<file path="src/rtl/regfile_wb_queue_if.sv">
// Write-back queue bus: two producer request channels, the register file
// write port, two forwarding lookups and queue status.
interface regfile_wb_queue_if #(
    parameter int DATA_W = 34,
    parameter int ADDR_W = 5,
    parameter int DEPTH  = 4
);
    localparam int CNT_W = $clog2(DEPTH) + 1;

    // Source A (ALU result path)
    logic              a_valid_i;
    logic [ADDR_W-1:0] a_addr_i;
    logic [DATA_W-1:0] a_data_i;
    logic              a_ready_o;

    // Source B (load / multi-cycle path)
    logic              b_valid_i;
    logic [ADDR_W-1:0] b_addr_i;
    logic [DATA_W-1:0] b_data_i;
    logic              b_ready_o;

    // Register file write port
    logic [ADDR_W-1:0] rf_addr3_o;
    logic [DATA_W-1:0] rf_data3_o;
    logic              rf_we3_o;

    // Forwarding lookups
    logic [ADDR_W-1:0] lk_addr1_i;
    logic [ADDR_W-1:0] lk_addr2_i;
    logic              lk_hit1_o;
    logic [DATA_W-1:0] lk_data1_o;
    logic              lk_hit2_o;
    logic [DATA_W-1:0] lk_data2_o;

    // Status
    logic [CNT_W-1:0]  count_o;
    logic              full_o;
    logic              empty_o;

    // Queue side
    modport slave (
        input  a_valid_i, a_addr_i, a_data_i,
        output a_ready_o,
        input  b_valid_i, b_addr_i, b_data_i,
        output b_ready_o,
        output rf_addr3_o, rf_data3_o, rf_we3_o,
        input  lk_addr1_i, lk_addr2_i,
        output lk_hit1_o, lk_data1_o, lk_hit2_o, lk_data2_o,
        output count_o, full_o, empty_o
    );

    // Producer / consumer side
    modport master (
        output a_valid_i, a_addr_i, a_data_i,
        input  a_ready_o,
        output b_valid_i, b_addr_i, b_data_i,
        input  b_ready_o,
        input  rf_addr3_o, rf_data3_o, rf_we3_o,
        output lk_addr1_i, lk_addr2_i,
        input  lk_hit1_o, lk_data1_o, lk_hit2_o, lk_data2_o,
        input  count_o, full_o, empty_o
    );
endinterface

</file>
<file path="src/rtl/regfile_wb_queue.sv">
// Register file write-back queue: accepts up to two write requests per cycle
// (A older than B), drains one per cycle to the register file write port in
// order, and forwards the youngest queued value for two lookup addresses.
module regfile_wb_queue #(
    parameter int DATA_W = 34,
    parameter int ADDR_W = 5,
    parameter int DEPTH  = 4
) (
    input  logic clk,
    input  logic rst_n,
    regfile_wb_queue_if.slave bus
);
    localparam int PTR_W = $clog2(DEPTH);
    localparam int CNT_W = PTR_W + 1;
    localparam logic [CNT_W-1:0] CNT_FULL     = CNT_W'(DEPTH);
    localparam logic [CNT_W-1:0] CNT_ONE_LEFT = CNT_W'(DEPTH - 1);
    localparam logic [CNT_W-1:0] CNT_TWO_LEFT = CNT_W'(DEPTH - 2);

    // Entry storage; no reset needed, validity comes from pointers and count
    logic [DATA_W-1:0] data_mem [DEPTH];
    logic [ADDR_W-1:0] addr_mem [DEPTH];

    logic [PTR_W-1:0] rd_ptr_reg, rd_ptr_next;
    logic [PTR_W-1:0] wr_ptr_reg, wr_ptr_next;
    logic [CNT_W-1:0] count_reg, count_next;

    logic             a_ready, b_ready;
    logic             enq_a, enq_b, deq;
    logic [PTR_W-1:0] wr_ptr_b;

    logic [DEPTH-1:0] slot_valid;
    logic [DEPTH-1:0] hit1_vec, hit2_vec;

    // Acceptance looks only at the occupancy at the start of the cycle;
    // the same-cycle pop never makes room for an incoming request.
    assign a_ready = (count_reg <= CNT_ONE_LEFT);
    assign b_ready = (count_reg <= CNT_TWO_LEFT) ||
                     ((count_reg == CNT_ONE_LEFT) && !bus.a_valid_i);
    assign enq_a   = bus.a_valid_i && a_ready;
    assign enq_b   = bus.b_valid_i && b_ready;
    assign deq     = (count_reg != '0);

    // B lands behind A when both are accepted together
    assign wr_ptr_b = wr_ptr_reg + PTR_W'(enq_a);

    // Pointer and occupancy next-state
    always_comb begin
        count_next  = count_reg + CNT_W'(enq_a) + CNT_W'(enq_b) - CNT_W'(deq);
        rd_ptr_next = rd_ptr_reg + PTR_W'(deq);
        wr_ptr_next = wr_ptr_b + PTR_W'(enq_b);
    end

    // Queue control state, cleared asynchronously so pending entries vanish
    always_ff @(posedge clk or negedge rst_n) begin
        if (!rst_n) begin
            rd_ptr_reg <= '0;
            wr_ptr_reg <= '0;
            count_reg  <= '0;
        end else begin
            rd_ptr_reg <= rd_ptr_next;
            wr_ptr_reg <= wr_ptr_next;
            count_reg  <= count_next;
        end
    end

    // Entry write: A and B go to consecutive slots
    always_ff @(posedge clk) begin
        if (enq_a) begin
            addr_mem[wr_ptr_reg] <= bus.a_addr_i;
            data_mem[wr_ptr_reg] <= bus.a_data_i;
        end
        if (enq_b) begin
            addr_mem[wr_ptr_b] <= bus.b_addr_i;
            data_mem[wr_ptr_b] <= bus.b_data_i;
        end
    end

    // Per-slot validity (age below occupancy) and lookup address matches
    generate
        for (genvar gi = 0; gi < DEPTH; gi++) begin : g_slot
            logic [PTR_W-1:0] age;
            assign age            = PTR_W'(gi) - rd_ptr_reg;
            assign slot_valid[gi] = ({1'b0, age} < count_reg);
            assign hit1_vec[gi]   = slot_valid[gi] && (addr_mem[gi] == bus.lk_addr1_i);
            assign hit2_vec[gi]   = slot_valid[gi] && (addr_mem[gi] == bus.lk_addr2_i);
        end
    endgenerate

    // Forwarding: walk oldest to youngest so the youngest match wins
    always_comb begin
        logic [PTR_W-1:0] idx;
        idx            = rd_ptr_reg;
        bus.lk_hit1_o  = 1'b0;
        bus.lk_data1_o = '0;
        bus.lk_hit2_o  = 1'b0;
        bus.lk_data2_o = '0;
        for (int k = 0; k < DEPTH; k++) begin
            idx = rd_ptr_reg + PTR_W'(k);
            if (hit1_vec[idx]) begin
                bus.lk_hit1_o  = 1'b1;
                bus.lk_data1_o = data_mem[idx];
            end
            if (hit2_vec[idx]) begin
                bus.lk_hit2_o  = 1'b1;
                bus.lk_data2_o = data_mem[idx];
            end
        end
    end

    // Write port presents the head whenever the queue holds anything
    assign bus.rf_we3_o   = deq;
    assign bus.rf_addr3_o = deq ? addr_mem[rd_ptr_reg] : '0;
    assign bus.rf_data3_o = deq ? data_mem[rd_ptr_reg] : '0;

    assign bus.a_ready_o = a_ready;
    assign bus.b_ready_o = b_ready;
    assign bus.count_o   = count_reg;
    assign bus.full_o    = (count_reg == CNT_FULL);
    assign bus.empty_o   = (count_reg == '0);
endmodule

</file>
<file path="src/flat_wrapper.sv">
// flat-port wrapper written by rule: the top's interface ports become plain ports
module regfile_wb_queue_flat 
#(
    parameter int DATA_W = 34,
    parameter int ADDR_W = 5,
    parameter int DEPTH  = 4
)
  (clk, rst_n, bus_a_valid_i, bus_a_addr_i, bus_a_data_i, bus_a_ready_o, bus_b_valid_i, bus_b_addr_i, bus_b_data_i, bus_b_ready_o, bus_rf_addr3_o, bus_rf_data3_o, bus_rf_we3_o, bus_lk_addr1_i, bus_lk_addr2_i, bus_lk_hit1_o, bus_lk_data1_o, bus_lk_hit2_o, bus_lk_data2_o, bus_count_o, bus_full_o, bus_empty_o);
  regfile_wb_queue_if #(.DATA_W(DATA_W), .ADDR_W(ADDR_W), .DEPTH(DEPTH)) bus_i ();
  input  logic clk;
  input  logic rst_n;
  input wire logic [$bits(bus_i.a_valid_i)-1:0] bus_a_valid_i;
  input wire logic [$bits(bus_i.a_addr_i)-1:0] bus_a_addr_i;
  input wire logic [$bits(bus_i.a_data_i)-1:0] bus_a_data_i;
  output wire logic [$bits(bus_i.a_ready_o)-1:0] bus_a_ready_o;
  input wire logic [$bits(bus_i.b_valid_i)-1:0] bus_b_valid_i;
  input wire logic [$bits(bus_i.b_addr_i)-1:0] bus_b_addr_i;
  input wire logic [$bits(bus_i.b_data_i)-1:0] bus_b_data_i;
  output wire logic [$bits(bus_i.b_ready_o)-1:0] bus_b_ready_o;
  output wire logic [$bits(bus_i.rf_addr3_o)-1:0] bus_rf_addr3_o;
  output wire logic [$bits(bus_i.rf_data3_o)-1:0] bus_rf_data3_o;
  output wire logic [$bits(bus_i.rf_we3_o)-1:0] bus_rf_we3_o;
  input wire logic [$bits(bus_i.lk_addr1_i)-1:0] bus_lk_addr1_i;
  input wire logic [$bits(bus_i.lk_addr2_i)-1:0] bus_lk_addr2_i;
  output wire logic [$bits(bus_i.lk_hit1_o)-1:0] bus_lk_hit1_o;
  output wire logic [$bits(bus_i.lk_data1_o)-1:0] bus_lk_data1_o;
  output wire logic [$bits(bus_i.lk_hit2_o)-1:0] bus_lk_hit2_o;
  output wire logic [$bits(bus_i.lk_data2_o)-1:0] bus_lk_data2_o;
  output wire logic [$bits(bus_i.count_o)-1:0] bus_count_o;
  output wire logic [$bits(bus_i.full_o)-1:0] bus_full_o;
  output wire logic [$bits(bus_i.empty_o)-1:0] bus_empty_o;
  assign bus_i.a_valid_i = bus_a_valid_i;
  assign bus_i.a_addr_i = bus_a_addr_i;
  assign bus_i.a_data_i = bus_a_data_i;
  assign bus_a_ready_o = bus_i.a_ready_o;
  assign bus_i.b_valid_i = bus_b_valid_i;
  assign bus_i.b_addr_i = bus_b_addr_i;
  assign bus_i.b_data_i = bus_b_data_i;
  assign bus_b_ready_o = bus_i.b_ready_o;
  assign bus_rf_addr3_o = bus_i.rf_addr3_o;
  assign bus_rf_data3_o = bus_i.rf_data3_o;
  assign bus_rf_we3_o = bus_i.rf_we3_o;
  assign bus_i.lk_addr1_i = bus_lk_addr1_i;
  assign bus_i.lk_addr2_i = bus_lk_addr2_i;
  assign bus_lk_hit1_o = bus_i.lk_hit1_o;
  assign bus_lk_data1_o = bus_i.lk_data1_o;
  assign bus_lk_hit2_o = bus_i.lk_hit2_o;
  assign bus_lk_data2_o = bus_i.lk_data2_o;
  assign bus_count_o = bus_i.count_o;
  assign bus_full_o = bus_i.full_o;
  assign bus_empty_o = bus_i.empty_o;
  regfile_wb_queue #(.DATA_W(DATA_W), .ADDR_W(ADDR_W), .DEPTH(DEPTH)) u_core (.clk(clk), .rst_n(rst_n), .bus(bus_i));
endmodule
</file>
<file path="config.mk">
export PLATFORM = ihp-sg13g2
export DESIGN_NAME = regfile_wb_queue_flat
export DESIGN_NICKNAME = d
export VERILOG_FILES = /design/src/rtl/regfile_wb_queue_if.sv /design/src/rtl/regfile_wb_queue.sv /design/src/flat_wrapper.sv
export SDC_FILE = /design/constraint.sdc
export NUM_CORES = 1
export LEC_CHECK = 0
export BUFFER_PORTS_ARGS = -buffer_cell sg13g2_buf_2
export CAP_MARGIN = 20
export CORE_MARGIN = 24
export CORE_UTILIZATION = 55
export CTS_BUF_LIST = sg13g2_buf_4
export CTS_CLUSTER_DIAMETER = 60
export DETAILED_ROUTE_END_ITERATION = 10
export GPL_ROUTABILITY_DRIVEN = 1
export PLACE_DENSITY = 0.8
export SLEW_MARGIN = 20
export SYNTH_ARGS = -nofsm -noshare
export SYNTH_HDL_FRONTEND = slang
export SYNTH_SLANG_ARGS = --single-unit
</file>
<file path="constraint.sdc">
create_clock -name clk -period 1.8 [get_ports clk]
set_input_delay 0.36 -clock clk [delete_from_list [all_inputs] [get_ports clk]]
set_output_delay 0.36 -clock clk [all_outputs]
set_load 0.005 [all_outputs]
</file>
==> results.json, run 1 <==
{
  "via_per_inst": 6.780,
  "wire_per_inst_um": 30.96,
  "fin_ws_ns": -0.6953,
  "grt_pass1_vias": 16640,
  "crit_fanout": 7,
  "root_buffer": "buf_4",
  "ys.flop_type": "dfrbpq_1",
  "core_mm2": 0.04603,
  "clk_pin_slew_ns": 0.05,
  "peakVddDrop_v": 0.03243,
  "vias": 18210,
  "drt_iter0_drc": 1939,
  "fin_crit_sh_pct": 138.6,
  "r2r-end": "u_core.addr_mem[1][2]",
  "antenna_found_initial": 0,
  "powerDensity_mw_per_mm2": 799.2,
  "htree_levels": 5,
  "use_metal4_pct": 1.164,
  "wl_metal4_um": 9826,
  "dieHeight_um": 265.9,
  "hold_depth": 3,
  "yosysSeqAreaShare_pct": 30.59,
  "ys_ff_latch": 163,
  "regMostFlops": "u_core.data_mem",
  "grt.overflow.total": 0,
  "cts_hold_buf": 0,
  "nNetsFinal": 2777,
  "r2r-start": "u_core.bus.count_o[1]",
  "grt_max_degree": 17,
  "clock_latency_ns": 0.40,
  "fmax_mhz": 400.8,
  "status": "finished, violations left",
  "first_pass_iters": 5,
  "synth_area_mm2": 0.02611,
  "cts_made_buffers": 49,
  "insertedDiodeCount": 0,
  "rows": 56,
  "syn_to_final_growth_pct": 35.19,
  "metal3_usage_pct": 22.12,
  "grt_usage_pct": 14.65,
  "synth_cell_types": 31,
  "power.share.sequential_pct": 28.9,
  "crit_path_end_kind": "output port",
  "swShare_pct": 38.12,
  "comb_power_share_pct": 63.8,
  "dp_hpwl_um": 61190,
  "intPower_mw": 17.45,
  "drc": 0,
  "syn_area_per_cell_um2": 13.52,
  "p_switching_mw": 10.75,
  "skew_ns": 0.01854,
  "dr_wl_metal3_um": 34260,
  "grt_pass1_wl_um": 120800,
  "drt-metal2-wl_um": 38910,
  "worst_pin_slew_ns": 0.2797,
  "holdWs_ns": 0.1745,
  "cts_tree": "done",
  "clk_path_buf_depth": 3,
  "slew-limit-headroom_pct": 88.84,
  "min-delay-path-class": "input port to flip-flop",
  "portBuffers": 208,
  "p_clk_share_pct": 7.2,
  "total_power_mw": 28.21,
  "drv_fanout": 1,
  "final_cell_mix": "nand2_1, o21ai_1, buf_1",
  "synth_warnings": 1,
  "drive_gt1_share_pct": 21.30,
  "cts_sinks": 163,
  "final_common_cell": "nand2_1",
  "cp-start-kind": "flip-flop",
  "worst-endpoint-arrival_ns": 2.14,
  "path_class": "flip-flop to output port",
  "drv_cap": 0,
  "use_metal2_pct": 36.99,
  "finalWirelength_um": 83160,
  "tns_ns": -46.78,
  "hold_start": "bus_a_data_i[31]",
  "largest_reg_flops": 136,
  "r2r_cells": 12,
  "globalplace.congestion": 0.5652,
  "slew_viol_final": 0,
  "start_util_pct": 56.72,
  "p_leak_nw": 997.4,
  "finalHoldViolations": 0,
  "final_antenna_net_count": 0,
  "syn_inst": 1931,
  "busiest_layer": "Metal2",
  "cp.required_ns": 1.44,
  "die_w_um": 265.9,
  "ios": 209,
  "hold_path_end": "u_core.data_mem[2][31]",
  "setup_violations": 103,
  "violations": "max-fanout violations, negative setup slack",
  "r2r_slack_ns": 0.06,
  "tapCellCount": 0,
  "rsz0062_at_grt": "true",
  "period_needed_ns": 2.495,
  "die-area_mm2": 0.07069
}
timing repair:
item / CTS / global route
pin swaps: 139 / 57
resized for setup: 229 / 95
setup buffers: 52 / 57
setup endpoints to repair: 114 / 233
cell usage after synthesis, types with 3 or more instances:
cell type / n / share of area (%)
mux4_1: 5 / 0.73
nand2_1: 381 / 11
nor3_1: 15 / 0.52
xor2_1: 27 / 1.5
buf_2: 76 / 2.6
a22oi_1: 163 / 6.8
or3_1: 4 / 0.19
nand3_1: 41 / 1.4
buf_1: 91 / 2.5
and4_1: 4 / 0.22
buf_8: 26 / 2.3
and2_1: 47 / 1.6
xnor2_1: 23 / 1.3
or2_1: 9 / 0.31
buf_4: 34 / 1.9
nand3b_1: 3 / 0.15
a21o_1: 4 / 0.19
mux2_1: 173 / 12
inv_1: 78 / 1.6
nor2_1: 57 / 1.6
a221oi_1: 73 / 4.1
nand4_1: 9 / 0.38
nand2b_1: 42 / 1.5
o21ai_1: 331 / 12
nor2b_1: 3 / 0.10
dfrbpq_1: 163 / 31
a21oi_1: 45 / 1.6
routing by layer:
metal,share of wire (%),vias up
Metal1,-,8263
Metal2,47,8341
Metal5,0.20,-
Metal4,12,44
Metal3,41,1564
worst max-delay path: stages, from the launching register on:
cell,delay (ns)
dfrbpq_2,0.21
buf_2,0.08
nand3_1,0.12
a21o_1,0.16
and2_1,0.09
buf_1,0.08
o21ai_1,0.11
nand4_1,0.20
buf_4,0.17
buf_16,0.09
buf_16,0.07
a221oi_1,0.16
o21ai_1,0.10
buf_2,0.10
worst max-delay path by stage:
stage	start	endpoint	slack [ns]
3_3_place_gp	bus_lk_addr2_i[2]	bus_lk_data2_o[25]	-0.37
4_1_cts	u_core.bus.count_o[1]	bus_lk_data2_o[25]	-0.63
6_report	u_core.bus.count_o[1]	bus_lk_data2_o[11]	-0.70
3_5_place_dp	bus_lk_addr1_i[0]	bus_lk_data1_o[5]	-0.47
2_1_floorplan	bus_lk_addr2_i[4]	bus_lk_data2_o[10]	0.005
5_1_grt	u_core.addr_mem[2][2]	bus_lk_data2_o[11]	-0.83
cell type report:
cell class              instances  area [µm²]
clock buffers                  49       711.2
clock inverters                 3       16.33
fillers                      1916       10730
inverters                      79       431.8
multi-input cells            1461       15380
flip-flops and latches        163        8018
tie cells                     156        1132
repair buffers                775        9604
power by group through the flow:
stage          Combinational, mW  Sequential, mW  Clock (mW)
2_1_floorplan               9.39            7.72           0
3_3_place_gp                13.9            8.05           0
3_5_place_dp                14.3            8.14           0
4_1_cts                     16.3            8.10        2.01
5_1_grt                     19.2            8.28        2.19
6_report                    18.0            8.16        2.04
through the flow:
| step | instances | utilization (%) | cell area [µm²] | worst slack, ns |
|---|---|---|---|---|
| after floorplan | 2086 | - | 27250 | 0.005065 |
| after global placement | 2559 | 68.78 | 31660 | -0.3731 |
| after detailed placement | 2559 | 68.78 | 31660 | -0.4747 |
| after CTS | 2648 | 74.71 | 34390 | -0.6347 |
| after global routing | 2686 | 76.68 | 35290 | -0.8331 |
| final | 2686 | 76.68 | 35290 | -0.6953 |
cell families after synthesis:
kind of cell	synth area share [%]
and+or+nand+nor	18.68
DFF	30.59
muxes	12.76
other	0.02781
buffers and inverters	11.07
AOI/OAI and AO/OA	24.10
xor gates and xnor gates	2.781
Note: power is estimated with default switching activity, not from simulation.
==> inputs of run 2 (changes only) <==
--- a/config.mk
+++ b/config.mk
@@ -8,13 +8,16 @@
 export BUFFER_PORTS_ARGS = -buffer_cell sg13g2_buf_2
 export CAP_MARGIN = 20
+export CELL_PAD_IN_SITES_DETAIL_PLACEMENT = 1
+export CELL_PAD_IN_SITES_GLOBAL_PLACEMENT = 1
 export CORE_MARGIN = 24
-export CORE_UTILIZATION = 55
+export CORE_UTILIZATION = 43
 export CTS_BUF_LIST = sg13g2_buf_4
 export CTS_CLUSTER_DIAMETER = 60
 export DETAILED_ROUTE_END_ITERATION = 10
 export GPL_ROUTABILITY_DRIVEN = 1
-export PLACE_DENSITY = 0.8
+export PLACE_DENSITY_LB_ADDON = 0.1
 export SLEW_MARGIN = 20
 export SYNTH_ARGS = -nofsm -noshare
 export SYNTH_HDL_FRONTEND = slang
 export SYNTH_SLANG_ARGS = --single-unit
+export TNS_END_PERCENT = 20
==> constraint.sdc (replaced) <==
create_clock -name clk -period 1.8 [get_ports clk]
set_input_delay 0.18 -clock clk [delete_from_list [all_inputs] [get_ports clk]]
set_output_delay 0.18 -clock clk [all_outputs]
set_load 0.005 [all_outputs]
==> run 2 against run 1 <==
Effect of this change: the run still ends with max-fanout violations, negative setup slack unresolved; final area fell by 4.0%; die area rose by 23%; global-route usage fell by 2.0 points; via count fell by 8.1%; cell count fell by 2.6%; non-clock buffer count fell by 70; sequential power fell by 0.5%; total power fell by 9.7%; core utilization fell by 20 points; register-to-register slack improved by 0.06 ns; clock skew fell by 0.0095 ns; flip-flop and latch count did not move; critical path type unchanged; largest cell class unchanged.
==> results.json, run 2 (same netlist as run 1, synthesis figures left out) <==
{
  "status": "finished, violations left",
  "violations": "max-fanout violations, negative setup slack",
  "root_buffer": "buf_4",
  "clk_pin_slew_ns": 0.05,
  "vias": 16730,
  "largest_reg_flops": 136,
  "die-area_mm2": 0.08667,
  "portBuffers": 208,
  "worst_pin_slew_ns": 0.2780,
  "dieHeight_um": 294.4,
  "tapCellCount": 0,
  "cts_tree": "done",
  "setup_violations": 70,
  "drive_gt1_share_pct": 19.95,
  "first_pass_iters": 5,
  "ios": 209,
  "fin_crit_sh_pct": 129.5,
  "holdWs_ns": 0.04021,
  "die_w_um": 294.4,
  "htree_levels": 5,
  "r2r_slack_ns": 0.12,
  "core_mm2": 0.05957,
  "slew_viol_final": 0,
  "start_util_pct": 43.83,
  "dp.cells": 2451,
  "tns_ns": -30.13,
  "regMostFlops": "u_core.data_mem",
  "rows": 64,
  "globalplace.congestion": 0.5377,
  "drv_cap": 0,
  "grt_max_degree": 17,
  "grt_pass1_vias": 17140,
  "dp_hpwl_um": 67890,
  "final_common_cell": "nand2_1",
  "cp_cell_sequence": "xnor2_1, nand4_1, a221oi_1, or3_1, nand4_1, buf_8, buf_16, a221oi_1, o21ai_1, buf_2",
  "drt_iter0_drc": 1024,
  "final_antenna_net_count": 0,
  "powerDensity_mw_per_mm2": 751.7,
  "antenna_found_initial": 0,
  "rsz0062_at_grt": "true",
  "grt_pass1_wl_um": 126700,
  "worst-endpoint-arrival_ns": 2.15,
  "min-delay-path-class": "input port to flip-flop",
  "wire_per_inst_um": 32.76,
  "crit_fanout": 6,
  "clock_latency_ns": 0.42,
  "syn_to_final_growth_pct": 29.72,
  "final_cell_mix": "nand2_1, o21ai_1, buf_2",
  "peakVddDrop_v": 0.03391,
  "path_class": "flip-flop to output port",
  "fin_ws_ns": -0.5309,
  "period_needed_ns": 2.331,
  "finalWirelength_um": 85690,
  "cts_made_buffers": 49,
  "via_per_inst": 6.396,
  "insertedDiodeCount": 0,
  "crit_slowest_cell": "dfrbpq_2",
  "fmax_mhz": 429.0,
  "cts_sinks": 163,
  "cp-start-kind": "flip-flop",
  "skew_ns": 0.009077,
  "clk_path_buf_depth": 3,
  "cp.required_ns": 1.62,
  "dp_slack_ns": -0.2713,
  "cpPeakStageDelay_ns": 0.22,
  "slew-limit-headroom_pct": 88.91,
  "layout.cells.non_filler": 2616,
  "drv_fanout": 1,
  "crit_path_end_kind": "output port",
  "drc": 0,
  "p_leak_nw": 1575,
  "grt_usage_pct": 12.64,
  "nNetsFinal": 2707,
  "grt.overflow.total": 0,
  "finalHoldViolations": 0
}
## run 2: layout make-up
cell class              count  area (µm²)
multi-input cells        1461       15350
clock inverters             3       16.33
repair buffers            705        8208
clock buffers              49       711.2
fillers                  4242       25700
tie cells                 156        1132
flip-flops and latches    163        8011
inverters                  79       433.6
## run 2: metrics by stage
stage,area (µm²),utilization (%),power (mW)
CTS,33400,56.07,24.92
global placement,30430,51.08,21.82
detailed placement,30430,51.08,22.20
finish,33870,56.85,25.46
floorplan,27230,-,17.13
global route,33870,56.85,27.14
## run 2: report_power, final
part | switching, mW | total [mW] | internal [mW]
registers | 0.868 | 8.12 | 7.25
clock network | 1.01 | 2.02 | 1.00
logic | 8.19 | 15.3 | 7.13
## run 2: what timing repair did
action                                 4_1_cts  5_1_grt
endpoints found under the hold margin      115        1
pin swaps                                   96       74
setup endpoints to repair                  127      221
hold buffers                                79        1
setup buffers                               27        8
resized for setup                          146       73
## run 2: metal layers
layer	track usage, %	wire length [µm]	up-vias
Metal5	0	68	-
Metal1	-	-	8115
Metal3	19.67	36780	610
Metal2	31.15	44180	7992
Metal4	1.025	4675	15
## run 2: worst paths after layout
path	from	end	cells past startpoint
max	u_core.addr_mem[2][0]	bus_lk_data2_o[12]	10
max in group asynchronous	rst_n	u_core.bus.count_o[0]	2
min reg2reg	u_core.data_mem[3][23]	u_core.data_mem[3][23]	2
max reg2reg	u_core.bus.count_o[0]	u_core.data_mem[2][10]	13
min in group asynchronous	rst_n	u_core.bus.count_o[1]	2
min	bus_a_data_i[32]	u_core.data_mem[0][32]	3
## run 2: worst max-delay path: cells and delay by family (launching register included)
kind | cells | cell delay (ns)
buf+inv | 3 | 0.34
simple gates | 3 | 0.48
flops | 1 | 0.22
compound gates | 3 | 0.53
xor+xnor | 1 | 0.17
==> inputs of run 3 (changes only) <==
ABC_AREA = 1   (was unset)
CORE_UTILIZATION = 42   (was 43)
==> run 3 against run 2 <==
Effect of this change: the flow still finishes with violations (max-fanout violations, negative setup slack); first-iteration DRC count is 3.4% lower; core utilization is 3.9 points lower; final area is 7.4% higher; worst setup slack better by 0.14 ns; critical path depth is 8 higher; register-to-register slack worse by 0.45 ns; sequential share of layout area is 1.6 points lower; clock-buffer cell count stayed put; flip-flop and latch count stayed put; routed wire length is 12% higher; area after synthesis is 12% higher; critical endpoint is now bus_lk_data2_o[25]; highest routed layer unchanged.
==> results.json, run 3 <==
{
  "status": "finished, violations left",
  "violations": "max-fanout violations, negative setup slack",
  "cp-start-kind": "flip-flop",
  "start_util_pct": 42.51,
  "ys_ff_latch": 163,
  "crit_fanout": 5,
  "worst-endpoint-arrival_ns": 2.01,
  "die_w_um": 311.7,
  "grt_pass1_wl_um": 137500,
  "clock_latency_ns": 0.41,
  "slew-limit-headroom_pct": 86.32,
  "synth_warnings": 1,
  "first_pass_iters": 5,
  "setup_violations": 78,
  "synth_comb_area_leader": "simple AND/OR/NAND/NOR gates",
  "insertedDiodeCount": 0,
  "rsz0062_at_grt": "true",
  "path_buf_inv": 6,
  "dpl_cell_area_mm2": 0.03188,
  "yosys-mux-area-fraction_pct": 0,
  "grt_usage_pct": 12.35,
  "cp.required_ns": 1.62,
  "synth_compound_gate_area_share_pct": 22.48,
  "dp_hpwl_um": 79020,
  "final_common_cell": "o21ai_1",
  "root_buffer": "buf_4",
  "clk_pin_slew_ns": 0.05,
  "grt_pass1_vias": 18760,
  "synth_cell_types": 32,
  "syn_area_per_cell_um2": 12.05,
  "drv_cap": 0,
  "antenna_found_initial": 0,
  "drc": 0,
  "ys.flop_type": "dfrbpq_1",
  "crit_slowest_cell": "dfrbpq_2",
  "fin_ws_ns": -0.3864,
  "cts_sinks": 163,
  "path_common_cell": "nand2_2",
  "cpPeakStageDelay_ns": 0.21,
  "yosysMostFrequentCell": "o21ai_1",
  "synth_top_area_cell": "dfrbpq_1",
  "finalHoldViolations": 0,
  "yosys.area_share.simple_pct": 29.82,
  "syn_inst": 2424,
  "grt.overflow.total": 0,
  "final_antenna_net_count": 0,
  "yosysSeqAreaShare_pct": 27.34,
  "grt_max_degree": 17,
  "wire_per_inst_um": 30.76,
  "drv_fanout": 1,
  "tapCellCount": 0,
  "via_per_inst": 5.724,
  "cp_cell_sequence": "buf_2, nor2_2, buf_2, nand2_2, nand2_2, nand2_2, nand3_1, nand3_1, nand2_2, buf_2, buf_8, buf_8, nor2b_1, nor2b_1, nand2_1, nand2_2, nand2_2, buf_2",
  "fmax_mhz": 457.4,
  "rows": 69,
  "skew_ns": 0.01283,
  "cpLargestDelayFamily": "simple AND/OR/NAND/NOR gates",
  "ios": 209,
  "cts_made_buffers": 49,
  "finalWirelength_um": 95800,
  "path_class": "flip-flop to output port",
  "period_needed_ns": 2.186,
  "globalplace.congestion": 0.5334,
  "syn_to_final_growth_pct": 24.52,
  "largest_reg_flops": 136,
  "htree_levels": 5,
  "fin_crit_sh_pct": 121.5,
  "die-area_mm2": 0.09718,
  "portBuffers": 208,
  "cts_tree": "done",
  "crit_path_end_kind": "output port",
  "min-delay-path-class": "input port to flip-flop",
  "slew_viol_final": 0,
  "core_mm2": 0.06873,
  "final_area_mm2": 0.03638,
  "dieHeight_um": 311.7,
  "regMostFlops": "u_core.data_mem",
  "synth-xor-area-share_pct": 2.335,
  "final_cell_mix": "o21ai_1, nand2_1, buf_2",
  "worst_pin_slew_ns": 0.3430,
  "synth.top_cells.by_area": "dfrbpq_1, o21ai_1, nand2_1, buf_8, nor2_1",
  "drt_iter0_drc": 989,
  "vias": 17820,
  "synth_top_area_share_pct": 27.34,
  "nNetsFinal": 3205,
  "synth_area_mm2": 0.02922,
  "drive_gt1_share_pct": 26.97,
  "synth_common_cells": "o21ai_1, nand2_1, inv_1",
  "clk_path_buf_depth": 3
}
[run 3: per-layer routing]
metal,share of wire (%),track usage [%],vias up,wire length [µm]
Metal1,-,-,9140,-
Metal2,47,26.36,8331,44580
Metal3,51,23.14,351,48850
Metal4,2.4,0.1219,2,2337
Metal5,0.032,0,-,31
[run 3: logic make-up after synthesis]
group | count (synthesis)
xor+xnor | 47
other cells | 1
compound gates | 669
flops | 163
simple gates | 1043
buf+inv | 501
[run 3: layout make-up]
type                       count  area [µm²]
timing repair buffer         698        8419
fill                        5229       32350
tie                          156        1132
clock inverter                 3       16.33
multi-input combinational   1759       16440
sequential                   163        8005
clock buffer                  49       711.2
inverter                     286        1655
[run 3: path summary, 6_finish.rpt]
check                                       start  slack, ns                     end  depth (start not counted)
min                              bus_a_data_i[25]       0.03  u_core.data_mem[2][25]                          3
max in group asynchronous                   rst_n       1.72    u_core.rd_ptr_reg[0]                          1
min in group asynchronous                   rst_n       0.05   u_core.bus.count_o[0]                          1
max reg2reg                  u_core.rd_ptr_reg[0]      -0.33    u_core.rd_ptr_reg[0]                         27
max                          u_core.rd_ptr_reg[0]      -0.39      bus_lk_data2_o[25]                         18
min reg2reg                u_core.data_mem[1][24]       0.32  u_core.data_mem[1][24]                          2
[run 3: timing repair]
action                     CTS  global route
resized for setup          205           171
pin swaps                   48            53
setup buffers               65            18
setup endpoints to repair  100           118
hold buffers                29            29
hold endpoints to repair    29            40
cloned                       0             0
[run 3: stage by stage]
| stage | worst slack, ns | hold WS, ns | utilization (%) | TNS [ns] | std cells |
|---|---|---|---|---|---|
| 2_1_floorplan | 0.4426 | 0.2770 | - | 0 | 2579 |
| 3_3_place_gp | 0.01177 | 0.3047 | 46.36 | 0 | 2922 |
| 3_5_place_dp | -0.1663 | 0.3118 | 46.39 | -1.791 | 2925 |
| 4_1_cts | -0.3062 | 0.0003453 | 50.63 | -18.89 | 3070 |
| 5_1_grt | -0.5532 | 0.0003365 | 52.93 | -38.52 | 3114 |
| 6_report | -0.3864 | 0.02508 | 52.93 | -23.53 | 3114 |
[run 3: worst reg2reg max path: cells and delay by family, from the launching register on]
family	cells	stage delay, ns
buf+inv	25	1.65
flops	1	0.21
simple gates	1	0.06
compound gates	1	0.06
Power of run 3 is not shown: default switching activity piles up to over one toggle a cycle in this logic, so the estimate is an artifact.
